$ cat src/rtl/uart_receiver.sv
// uart_receiver: oversampled UART receive path with start-bit validation, stop-bit check and a one-entry holding register.
module uart_receiver #(
  parameter int OVERSAMPLE = 16,
  parameter int DATA_BITS  = 8
) (
  input  logic                 clk,
  input  logic                 reset_n,
  input  logic                 baud_tick_os,
  input  logic                 rx,
  output logic [DATA_BITS-1:0] rx_data,
  output logic                 rx_valid,
  input  logic                 rx_ready,
  output logic                 frame_err,
  output logic                 overrun,
  output logic                 rx_busy
);
  localparam int TW = $clog2(OVERSAMPLE);
  localparam int BW = $clog2(DATA_BITS);
  localparam logic [TW-1:0] T_HALF = TW'(OVERSAMPLE / 2 - 1);
  localparam logic [TW-1:0] T_LAST = TW'(OVERSAMPLE - 1);
  localparam logic [BW-1:0] B_LAST = BW'(DATA_BITS - 1);
  typedef enum logic [2:0] {IDLE, START, DATA, STOP, BRK} state_t;
  state_t                 state_q, state_d;
  logic                   sync1_q, sync1_d, sync2_q, sync2_d;
  logic [TW-1:0]          tick_q, tick_d;
  logic [BW-1:0]          bit_q, bit_d;
  logic [DATA_BITS-1:0]   shift_q, shift_d, data_q, data_d;
  logic                   valid_q, valid_d, ferr_q, ferr_d, ovr_q, ovr_d, busy_q, busy_d;
  logic                   rx_s, deliver;
  assign rx_s = sync2_q;
  always_comb begin
    state_d = state_q;
    sync1_d = rx;
    sync2_d = sync1_q;
    tick_d  = tick_q;
    bit_d   = bit_q;
    shift_d = shift_q;
    data_d  = data_q;
    valid_d = valid_q;
    ferr_d  = ferr_q;
    deliver = 1'b0;
    if (baud_tick_os) begin
      tick_d = (tick_q == T_LAST) ? '0 : tick_q + 1'b1;
      case (state_q)
        IDLE:  if (!rx_s) begin
                 tick_d  = '0;
                 state_d = START;
               end
        START: if (tick_q == T_HALF) begin
                 tick_d  = '0;
                 bit_d   = '0;
                 state_d = rx_s ? IDLE : DATA;
               end
        DATA:  if (tick_q == T_LAST) begin
                 shift_d = {rx_s, shift_q[DATA_BITS-1:1]};
                 bit_d   = bit_q + 1'b1;
                 state_d = (bit_q == B_LAST) ? STOP : DATA;
               end
        STOP:  if (tick_q == T_LAST) begin
                 deliver = 1'b1;
                 state_d = rx_s ? IDLE : BRK;
               end
        default: state_d = rx_s ? IDLE : BRK;
      endcase
    end
    // A delivery that finds the holding register full and unaccepted is dropped
    ovr_d = deliver && valid_q && !rx_ready;
    if (deliver && (!valid_q || rx_ready)) begin
      data_d  = shift_q;
      ferr_d  = !rx_s;
      valid_d = 1'b1;
    end else if (valid_q && rx_ready) begin
      valid_d = 1'b0;
    end
    busy_d = (state_d != IDLE);
  end
  always_ff @(posedge clk or negedge reset_n) begin
    if (!reset_n) begin
      state_q <= IDLE;
      sync1_q <= 1'b1;
      sync2_q <= 1'b1;
      tick_q  <= '0;
      bit_q   <= '0;
      shift_q <= '0;
      data_q  <= '0;
      valid_q <= 1'b0;
      ferr_q  <= 1'b0;
      ovr_q   <= 1'b0;
      busy_q  <= 1'b0;
    end else begin
      state_q <= state_d;
      sync1_q <= sync1_d;
      sync2_q <= sync2_d;
      tick_q  <= tick_d;
      bit_q   <= bit_d;
      shift_q <= shift_d;
      data_q  <= data_d;
      valid_q <= valid_d;
      ferr_q  <= ferr_d;
      ovr_q   <= ovr_d;
      busy_q  <= busy_d;
    end
  end
  assign rx_data   = data_q;
  assign rx_valid  = valid_q;
  assign frame_err = ferr_q;
  assign overrun   = ovr_q;
  assign rx_busy   = busy_q;
endmodule

$ cat config.mk
export PLATFORM = ihp-sg13g2
export DESIGN_NAME = uart_receiver
export DESIGN_NICKNAME = d
export VERILOG_FILES = /design/src/rtl/uart_receiver.sv
export SDC_FILE = /design/constraint.sdc
export NUM_CORES = 1
export LEC_CHECK = 0
export ABC_CLOCK_PERIOD_IN_PS = 1200
export BUFFER_PORTS_ARGS = -buffer_cell sg13g2_buf_2
export CAP_MARGIN = 20
export CORE_ASPECT_RATIO = 0.7
export CORE_MARGIN = 25
export CORE_UTILIZATION = 40
export DETAILED_ROUTE_END_ITERATION = 8
export GPL_TIMING_DRIVEN = 0
export SLEW_MARGIN = 5
export SYNTH_ARGS = -nofsm -noshare
export SYNTH_HDL_FRONTEND = slang
export SYNTH_SLANG_ARGS = --single-unit
export TNS_END_PERCENT = 50
$ cat constraint.sdc
create_clock -name clk -period 1.2 [get_ports clk]
set_input_delay 0.24 -clock clk [delete_from_list [all_inputs] [get_ports clk]]
set_output_delay 0.24 -clock clk [all_outputs]
set_load 0.03 [all_outputs]
======== Word level (Yosys, flattened, before mapping) ========
Index checks and enable logic that the tools add are counted.
storage, ports and cells
  input bits .............................. 5
  bits in registers ....................... 32
  output and inout port bits .............. 12
  logic and storage cells ................. 56
cells by class
  reduce and logical (&&, ||, !) cells .... 14
  add/sub/neg operators ................... 2
  muxes and demuxes ....................... 21
  eq/ne operators ......................... 8
operators by type and width
  cell                 count
  $mux 3               8
  $mux 4               3
  $pmux 3 s4           1
  $pmux 4 s2           1
  $eq 3x2->1 const B   2
  $mux 1               6
  $pmux 3 s2           1
  $add 4x1->4 const B  1
  $eq 4x3->1 const B   1
  $eq 4x4->1 const B   1
  $logic_and 1x1->1    4
  $ne 2x2->1 const B   2
  $reduce_and 4->1     1
  $reduce_bool 2->1    2
  $add 3x1->3 const B  1
  $eq 3x1->1 const B   1
  $eq 3x3->1 const B   1
  $logic_not 1->1      3
  $logic_not 3->1      1
  $reduce_and 3->1     1
  $reduce_bool 3->1    1
  $mux 2               1
  $logic_or 1x1->1     1

======== Longest topological paths before layout ========
Gate-level depths: netlist of the first run.
  depth after elaboration ................. 6
  gate-level depth with buffers ........... 6
  gate-level depth less buffers ........... 4

======== Worst setup path after synthesis of the first run ========
Ideal clock, no wire load.
  path type ............................... input -> register
  start point ............................. input baud_tick_os
  end point ............................... register ferr_q, in the netlist frame_err
  stages on the path ...................... 6
  path slack .............................. 0.113 ns
  data required time ...................... 1.078 ns
  arrival ................................. 0.964 ns
  library setup time ...................... 0.122 ns
  buffers on the path ..................... 2
  cells stage by stage .................... buf_16 > and4_1 > nand4_1 > nor2b_2 > buf_8 > mux2_1
on the way
  cells in the longest elaborated chain, start to end .. 2
ends and longest elaborated chain
  item                  line  text
  start, declared       8     input logic baud_tick_os,
  $mux 1                42    if (baud_tick_os) begin
  $logic_and 1x1->1     68    if (deliver && (!valid_q || rx_ready)) begin
  end signal, assigned  99    ferr_q <= ferr_d;
  end, declared         28    logic valid_q, valid_d, ferr_q, ferr_d, ovr_q, ovr_d, busy_q, busy_d;
No other way between the ends.
A chain may end at the register's enable or synchronous reset.

======== Worst setup path in the final report of the first run ========
  start point ............................. register tick_q[1]
  end point ............................... register shift_q[6]
on the way
  cells in the longest elaborated chain, start to end .. 2
ends and longest elaborated chain
  item                        line  text
  start, declared             25    logic [TW-1:0] tick_q, tick_d;
  start signal, assigned      94    tick_q <= tick_d;
  $eq 4x4->1                  54    DATA: if (tick_q == T_LAST) begin
  $reduce_and 3->1 (no line)  n/a
  end signal, assigned        96    shift_q <= shift_d;
  end, declared               27    logic [DATA_BITS-1:0] shift_q, shift_d, data_q, data_d;
No other way between the ends.

==> results of run 1 <==
## cell type report
class / instances / area (um2) / area share (%)
Timing Repair Buffer: 39 / 344.7 / 11.16
Inverter: 8 / 43.55 / 1.409
Buffer: 3 / 78.02 / 2.525
Multi-Input combinational cell: 75 / 918.1 / 29.71
Clock buffer: 9 / 130.6 / 4.228
Sequential cell: 32 / 1575 / 50.97
## metal layers
layer   global-route usage, %  up-vias
Metal3                  5.493       31
Metal5                      0        -
Metal4                 0.1060        0
Metal2                  8.559      478
Metal1                      -      541
## worst max-delay path, cell delays in order, from the launching register on
cell and delay [ns]:
dfrbpq_2 0.21, nand4_1 0.17, nor4_2 0.22, buf_8 0.13, buf_4 0.12, mux2_1 0.17
## registers in the layout, indices dropped and copies added, names as in the netlist
name and count:
rx_data 8, frame_err 1, overrun 1, tick_q 4, rx_s 1, rx_valid 1, rx_busy 1, shift_q 8
bit_q 3, state_q 3, sync1_q 1
## synth_stat cells, drive strengths merged
library cell,instances,share of area [%]
dfrbpq,32,60
mux2,20,14
inv,8,1.7
nand2,7,1.9
o21ai,7,2.4
nor2b,6,2.2
a21oi,5,1.7
nand4,5,2.1
buf,4,3.8
nor2,4,1.1
and2,3,1.0
and3,3,1.4
a21o,2,0.97
and4,2,1.2
nand2b,2,0.69
nand3,2,0.69
nand3b,2,0.97
a221oi,1,0.55
a22oi,1,0.41
nor3,1,0.35
nor4,1,0.83
or3,1,0.48
## cell families after synthesis
family                 after synthesis  synth area share, %
AO/OA/AOI/OAI                       16                6.072
flip-flops                          32                59.63
buffers and inverters               12                5.452
AND/OR/NAND/NOR                     39                14.98
multiplexers                        20                13.87
## stage by stage
step           instance area (um2)  std cells  power [mW]
6_report                      3090        166       3.146
5_1_grt                       3090        166       3.305
4_1_cts                       3043        161       3.108
3_5_place_dp                  2830        143       2.574
3_3_place_gp                  2765        134       2.530
2_1_floorplan                 2629        119       2.376
## power by group
part	switching, mW	total, mW	internal [mW]
Clock	0.229	0.502	0.273
Combinational	0.349	0.688	0.339
Sequential	0.150	1.95	1.81
## repair_timing
action                                  4_1_cts  5_1_grt
gates resized for setup                       7        7
endpoints found under the hold margin         0        0
pin swaps                                     3        5
endpoints found under the setup margin       16       19
setup buffers                                 9        8
## path summary, 6_finish.rpt
check,start,endpoint,slack (ns),cells after the start
worst max-delay path,tick_q[1]$_DFFE_PN0P_,shift_q[6]$_DFFE_PN0P_,0.06,5
worst min-delay path,rx,sync1_q$_DFF_PN1_,0.13,2
worst max register to register,tick_q[1]$_DFFE_PN0P_,shift_q[6]$_DFFE_PN0P_,0.06,5
worst min register to register,sync1_q$_DFF_PN1_,rx_s$_DFF_PN1_,0.19,0
max in group asynchronous,reset_n,shift_q[6]$_DFFE_PN0P_,0.32,4
min in group asynchronous,reset_n,shift_q[1]$_DFFE_PN0P_,0.33,2
==> flow_metrics.py, run 1 <==
metrics = {
    "placed_design": {
        "port_buffers": 15,
        "dp_slack_ns": -0.4387,
        "gp_congestion": 0.4823,
        "place_hpwl_mm": 2.928,
    },
    "grt": {
        "grt_pass1_wl_mm": 6.422,
        "track_usage_pct": 3.447,
        "grt_max_degree": 9,
        "grt_pass1_vias": 1059,
        "antenna_found_initial": 0,
        "grt_overflow": 0,
    },
    "critical_path": {
        "crit_type": "reg -> reg",
        "cp.required_ns": 1.30,
        "cp-start-kind": "flop",
        "crit_arrival_ns": 1.24,
        "path_max_fanout": 8,
        "crit_path_end_kind": "flop",
    },
    "final_layout": {
        "fin_util_pct": 50.09,
        "drive_gt1_share_pct": 24.10,
        "antennaDiodeCount": 0,
        "syn_to_final_growth_pct": 17.53,
        "nets": 173,
        "layout_common_cells": "28 x dfrbpq_1, 19 x mux2_1, 19 x buf_1",
        "fillers": 335,
        "mostFrequentLayoutCell": "dfrbpq_1",
    },
    "timing": {
        "clock_skew_ns": 0.002713,
        "period_share_pct": 94.66,
        "fin_setup_tns_ns": 0,
        "drv_fanout": 0,
        "setup_violations": 0,
        "timing.fmax_mhz": 880.3,
        "period_minus_slack_ns": 1.136,
        "relSlewSlack_pct": 91.09,
        "fin_ws_ns": 0.06405,
        "hold_viol": 0,
        "worst_pin_slew_ns": 0.2235,
        "drv_slew": 0,
        "whs_ns": 0.1293,
    },
    "floorplan": {
        "start_util_pct": 42.62,
        "die-area_um2": 17310,
        "ios": 17,
        "core_area_um2": 6169,
        "die_y_um": 117.8,
        "fp-row-count": 17,
        "die_w_um": 146.9,
        "nWellTaps": 0,
    },
    "clock_network": {
        "clk_path_buf_depth": 2,
        "clock_latency_ns": 0.22,
        "cts.root.buffer_cell": "buf_4",
        "holdBufCountCts": 0,
        "cts_tree": "done",
        "path_clk_slew_ns": 0.03,
        "cts_max_level": 3,
        "cts_sinks": 32,
        "cts_inserted_buffers": 9,
    },
    "detailed_routing": {
        "drc_errors": 0,
        "dr.max_layer_used": "Metal4",
        "vias": 1050,
        "metal3_length_mm": 1.959,
        "wl_metal4_um": 157,
        "vias_per_cell": 6.325,
        "drt-pass1-iter-count": 4,
        "dr.first_iter.drc_count": 97,
        "avgRoutedWirePerCell_um": 24.81,
        "drt_wl_total_mm": 4.119,
        "metal2Wirelength_mm": 2.002,
        "ant_nets": 0,
    },
    "synthesis": {
        "syn-cell-area_um2": 2629,
        "synth.yosys.warnings": 1,
        "syn_nets": 124,
        "synth_cell_types": 27,
        "syn-mean-instance-area_um2": 22.09,
        "ys_ff_latch": 32,
        "syn_inst": 119,
        "ys_seq_area_share_pct": 59.63,
    },
    "run_status": {
        "status": "finished clean",
    },
    "power": {
        "vdd_drop_max_v": 0.01420,
        "powerDensity_nw_per_um2": 1018,
        "power.leakage_nw": 213.6,
    },
    "min_path": {
        "hold_class": "in -> reg",
    },
    "run": {
        "cap_violations": 0,
    },
}
Note: power is estimated with default switching activity, not from simulation.
==> inputs of run 2 (changes only) <==
--- a/config.mk
+++ b/config.mk
@@ -13,6 +13,7 @@
 export CORE_UTILIZATION = 40
 export DETAILED_ROUTE_END_ITERATION = 8
 export GPL_TIMING_DRIVEN = 0
+export PLACE_DENSITY = 0.59
 export SLEW_MARGIN = 5
 export SYNTH_ARGS = -nofsm -noshare
 export SYNTH_HDL_FRONTEND = slang
==> run 2 against run 1 <==
  * Register-to-register slack worse by 0.02 ns
  * Cell count unchanged
  * Power about the same
  * Non-clock buffer count stayed put
  * Design area grew 1.1%
  * Largest cell class unchanged
  * Setup slack worse by 0.022 ns
  * Combinational power rose by 0.9%
==> flow_metrics.py, run 2 (synthesis results as in run 1) <==
metrics = {
    "floorplan": {
        "nWellTaps": 0,
        "die-area_um2": 17310,
        "fp-row-count": 17,
        "ios": 17,
        "core_area_um2": 6169,
        "die_w_um": 146.9,
        "start_util_pct": 42.62,
        "die_y_um": 117.8,
    },
    "timing": {
        "period_share_pct": 96.46,
        "drv_fanout": 0,
        "clock_skew_ns": 0.003081,
        "drv_slew": 0,
        "setup_violations": 0,
        "relSlewSlack_pct": 90.67,
        "whs_ns": 0.1235,
        "fin_ws_ns": 0.04251,
        "rsz0062_at_grt": "yes",
        "worst_pin_slew_ns": 0.2339,
        "hold_viol": 0,
        "period_minus_slack_ns": 1.157,
        "timing.fmax_mhz": 863.9,
    },
    "critical_path": {
        "cp_slowest_stage_delay_ns": 0.22,
        "crit_buf_inv": 3,
        "crit_family": "simple AND/OR/NAND/NOR gates",
        "crit_type": "reg -> reg",
        "crit_path_cell_trace": "buf_1 > nand4_1 > nor4_2 > buf_8 > buf_16 > mux2_1",
        "cp-start-kind": "flop",
        "r2r_slack_ns": 0.04,
        "crit_path_end_kind": "flop",
        "crit_slowest_cell": "nor4_2",
        "path_max_fanout": 8,
        "crit_arrival_ns": 1.26,
        "cp.required_ns": 1.30,
    },
    "power": {
        "powerDensity_nw_per_um2": 1006,
        "vdd_drop_max_v": 0.009810,
        "power.leakage_nw": 209.4,
    },
    "grt": {
        "grt_pass1_vias": 1125,
        "track_usage_pct": 3.579,
        "grt_pass1_wl_mm": 6.739,
        "antenna_found_initial": 0,
        "grt_overflow": 0,
        "grt_max_degree": 9,
    },
    "final_layout": {
        "fin_util_pct": 50.65,
        "nets": 173,
        "drive_gt1_share_pct": 25.90,
        "mostFrequentLayoutCell": "dfrbpq_1",
        "stdcell_area_um2": 3124,
        "seq_area_um2": 1575,
        "stdcell_count": 166,
        "antennaDiodeCount": 0,
        "syn_to_final_growth_pct": 18.84,
        "multi_input_area_um2": 925.3,
        "fillers": 349,
        "layout_common_cells": "28 x dfrbpq_1, 20 x buf_2, 19 x mux2_1",
    },
    "detailed_routing": {
        "vias": 1059,
        "drc_errors": 0,
        "drt_wl_total_mm": 4.200,
        "drt-pass1-iter-count": 4,
        "dr.first_iter.drc_count": 79,
        "vias_per_cell": 6.380,
        "ant_nets": 0,
        "avgRoutedWirePerCell_um": 25.30,
    },
    "clock_network": {
        "cts.root.buffer_cell": "buf_4",
        "clock_latency_ns": 0.22,
        "clk_path_buf_depth": 2,
        "path_clk_slew_ns": 0.04,
        "cts_tree": "done",
        "cts_inserted_buffers": 9,
        "cts_sinks": 32,
        "cts_max_level": 3,
        "holdBufCountCts": 0,
    },
    "run": {
        "cap_violations": 0,
    },
    "run_status": {
        "status": "finished clean",
    },
    "placed_design": {
        "gp_congestion": 0.4830,
        "postPlaceCellArea_um2": 2830,
        "place_inst": 143,
        "port_buffers": 15,
        "dp_slack_ns": -0.4764,
        "place_hpwl_mm": 2.968,
    },
    "min_path": {
        "hold_class": "in -> reg",
    },
}
## run 2: changes by cell type in the layout (fill, tap and decap cells not counted)
cell     delta
nor2b_2     +1
nor2_1      -1
nor2b_1     -1
buf_16      +1
nor2_2      +1
buf_1       -1
buf_2       +2
buf_4       -2
## run 2: worst reg2reg max path: cells and delay by family, from the launching register on
| kind | cells | stage delay (ns) |
|---|---|---|
| buffers and inverters | 3 | 0.28 |
| flip-flops | 1 | 0.20 |
| AND/OR/NAND/NOR | 2 | 0.40 |
| multiplexers | 1 | 0.15 |
## run 2: what timing repair did
item | 4_1_cts | 5_1_grt
pin swaps | 3 | 5
setup buffers | 9 | 9
setup endpoints to repair | 16 | 18
gates resized for setup | 9 | 9
gates cloned | 0 | 0
## run 2: stage by stage
stage	TNS, ns	power, mW
2_1_floorplan	0	2.376
3_3_place_gp	-0.03992	2.536
3_5_place_dp	-5.031	2.571
4_1_cts	-0.005592	3.113
5_1_grt	-0.3016	3.313
6_report	0	3.145
## run 2: where the power goes
part           switching (mW)  internal, mW
Clock                   0.231         0.273
Combinational           0.354         0.340
Sequential              0.142          1.80
Total                   0.726          2.42
## run 2: layer usage
metal,up-vias,GRT usage [%],wire length [um]
Metal5,-,0,0
Metal2,486,8.453,2045
Metal3,28,6.121,2056
Metal4,0,0,97
Metal1,545,-,-
## run 2: cell type report
class                      instances  area share (%)
buffer                             3           2.439
multi-input combinational         75           29.62
clock buffer                       9           4.181
inverter                           8           1.394
timing repair buffer              39           11.96
sequential                        32           50.41
## run 2: worst paths after layout
path | start | cells past startpoint | to
setup reg to reg | tick_q[1]$_DFFE_PN0P_ | 6 | shift_q[1]$_DFFE_PN0P_
setup / recovery | tick_q[1]$_DFFE_PN0P_ | 6 | shift_q[1]$_DFFE_PN0P_
max in group asynchronous | reset_n | 4 | rx_data[7]$_DFFE_PN0P_
hold reg to reg | sync1_q$_DFF_PN1_ | 0 | rx_s$_DFF_PN1_
min in group asynchronous | reset_n | 2 | rx_data[4]$_DFFE_PN0P_
hold / removal | rx | 2 | sync1_q$_DFF_PN1_
==> inputs of run 3 (changes only) <==
==> constraint.sdc (replaced) <==
create_clock -name clk -period 1.2 [get_ports clk]
set_input_delay 0.18 -clock clk [delete_from_list [all_inputs] [get_ports clk]]
set_output_delay 0.18 -clock clk [all_outputs]
set_load 0.03 [all_outputs]
==> run 3 against run 2 <==
  * Sequential power barely moved
  * First-iteration DRC count is 2.5% higher
  * Design area increased by 1.6%
  * Critical path depth unchanged
  * Cell count grew 3.0%
  * Power up 0.91%
  * Setup slack lost 0.010 ns
  * Flip-flop and latch count is the same
  * Register-to-register slack about the same
  * Critical path type unchanged
  * Largest power group unchanged
  * Highest routed layer is now Metal5
==> flow_metrics.py, run 3 (synthesis results as in run 1) <==
metrics = {
    "timing": {
        "whs_ns": 0.06588,
        "relSlewSlack_pct": 90.74,
        "rsz0062_at_grt": "yes",
        "worst_pin_slew_ns": 0.2322,
        "hold_viol": 0,
        "clock_skew_ns": 0.002640,
        "drv_fanout": 0,
        "period_minus_slack_ns": 1.168,
        "fin_ws_ns": 0.03246,
        "period_share_pct": 97.30,
        "drv_slew": 0,
        "setup_violations": 0,
        "timing.fmax_mhz": 856.5,
    },
    "critical_path": {
        "crit_arrival_ns": 1.27,
        "crit_path_cell_trace": "buf_1 > nand4_1 > nor4_2 > buf_8 > buf_1 > mux2_1",
        "cp_slowest_stage_delay_ns": 0.23,
        "crit_type": "reg -> reg",
        "crit_slowest_cell": "nor4_2",
        "crit_path_end_kind": "flop",
        "cp_common_cell": "buf_1",
        "cp.required_ns": 1.30,
        "cp-start-kind": "flop",
        "path_max_fanout": 5,
    },
    "detailed_routing": {
        "vias_per_cell": 6.392,
        "metal2Wirelength_mm": 2.077,
        "ant_nets": 0,
        "metal3_length_mm": 2.086,
        "avgRoutedWirePerCell_um": 25.21,
        "drc_errors": 0,
        "vias": 1093,
        "drt_wl_total_mm": 4.311,
        "wl_metal4_um": 130,
        "drt-pass1-iter-count": 4,
        "dr.first_iter.drc_count": 81,
    },
    "floorplan": {
        "start_util_pct": 42.62,
        "fp-row-count": 17,
        "ios": 17,
        "die-area_um2": 17310,
        "core_area_um2": 6169,
        "nWellTaps": 0,
        "die_w_um": 146.9,
        "die_y_um": 117.8,
    },
    "power": {
        "power.leakage_nw": 207.4,
        "total_power_mw": 3.173,
        "powerDensity_nw_per_um2": 999.4,
        "vdd_drop_max_v": 0.009816,
    },
    "placed_design": {
        "gp_congestion": 0.4830,
        "port_buffers": 15,
        "place_hpwl_mm": 2.968,
        "place_inst": 143,
        "dp_slack_ns": -0.4164,
    },
    "grt": {
        "grt_max_degree": 9,
        "track_usage_pct": 3.579,
        "grt_pass1_wl_mm": 6.732,
        "antenna_found_initial": 0,
        "grt_pass1_vias": 1127,
        "grt_overflow": 0,
    },
    "final_layout": {
        "fillers": 345,
        "nets": 178,
        "mostFrequentLayoutCell": "dfrbpq_1",
        "drive_gt1_share_pct": 25.15,
        "layout_common_cells": "28 x dfrbpq_1, 23 x buf_1, 19 x mux2_1, 19 x buf_2, 9 x buf_4",
        "antennaDiodeCount": 0,
        "syn_to_final_growth_pct": 20.77,
        "stdcell_count": 171,
    },
    "clock_network": {
        "cts_tree": "done",
        "cts.root.buffer_cell": "buf_4",
        "holdBufCountCts": 0,
        "path_clk_slew_ns": 0.04,
        "cts_inserted_buffers": 9,
        "clock_latency_ns": 0.22,
        "clk_path_buf_depth": 2,
        "cts_max_level": 3,
        "cts_sinks": 32,
    },
    "run_status": {
        "status": "finished clean",
    },
    "run": {
        "cap_violations": 0,
    },
    "min_path": {
        "hold_class": "in -> reg",
    },
}
-- run 3: critical path, delay by kind of cell, from the launching register on --
family	cells	cell delay (ns)
buffers and inverters	3	0.28
muxes	1	0.15
and+or+nand+nor	2	0.42
DFF	1	0.20
-- run 3: final timing paths --
check                                          to  cells past startpoint  slack (ns)                   from
max in group asynchronous  rx_data[7]$_DFFE_PN0P_                      4        0.38                reset_n
setup reg to reg           shift_q[0]$_DFFE_PN0P_                      6        0.03  tick_q[1]$_DFFE_PN0P_
hold / removal                  sync1_q$_DFF_PN1_                      2        0.07                     rx
setup / recovery           shift_q[0]$_DFFE_PN0P_                      6        0.03  tick_q[1]$_DFFE_PN0P_
hold reg to reg                    rx_s$_DFF_PN1_                      0        0.19      sync1_q$_DFF_PN1_
min in group asynchronous  rx_data[4]$_DFFE_PN0P_                      2        0.25                reset_n
-- run 3: repair_timing --
action / CTS / global route
setup endpoints to repair: 16 / 18
gates resized for setup: 8 / 7
hold endpoints to repair: 0 / 0
pin swaps: 3 / 4
setup buffers: 9 / 12
-- run 3: metal layers --
layer   GRT usage [%]  share of wire, %
Metal2          8.453                48
Metal3          6.121                48
Metal4              0               3.0
Metal5              0              0.37
-- run 3: power by group --
part / switching, mW / internal [mW] / total [mW]
registers: 0.144 / 1.80 / 1.95
clock network: 0.229 / 0.273 / 0.502
logic: 0.366 / 0.356 / 0.722
-- run 3: stage by stage --
stage | cell area (um2) | TNS, ns | utilization [%]
finish | 3175 | 0 | 51.47
detailed placement | 2830 | -4.395 | 45.88
global route | 3175 | -0.3324 | 51.47
floorplan | 2629 | 0 | -
global placement | 2765 | 0 | 44.82
CTS | 3046 | -0.006195 | 49.38
-- run 3: layout make-up --
type	count	area, um2	share of cell area (%)
buffer	4	99.79	3.143
clock buffer	9	130.6	4.114
inverter	8	43.55	1.371
multi-input combinational	75	925.3	29.14
sequential	32	1575	49.60
timing repair buffer	43	401.0	12.63
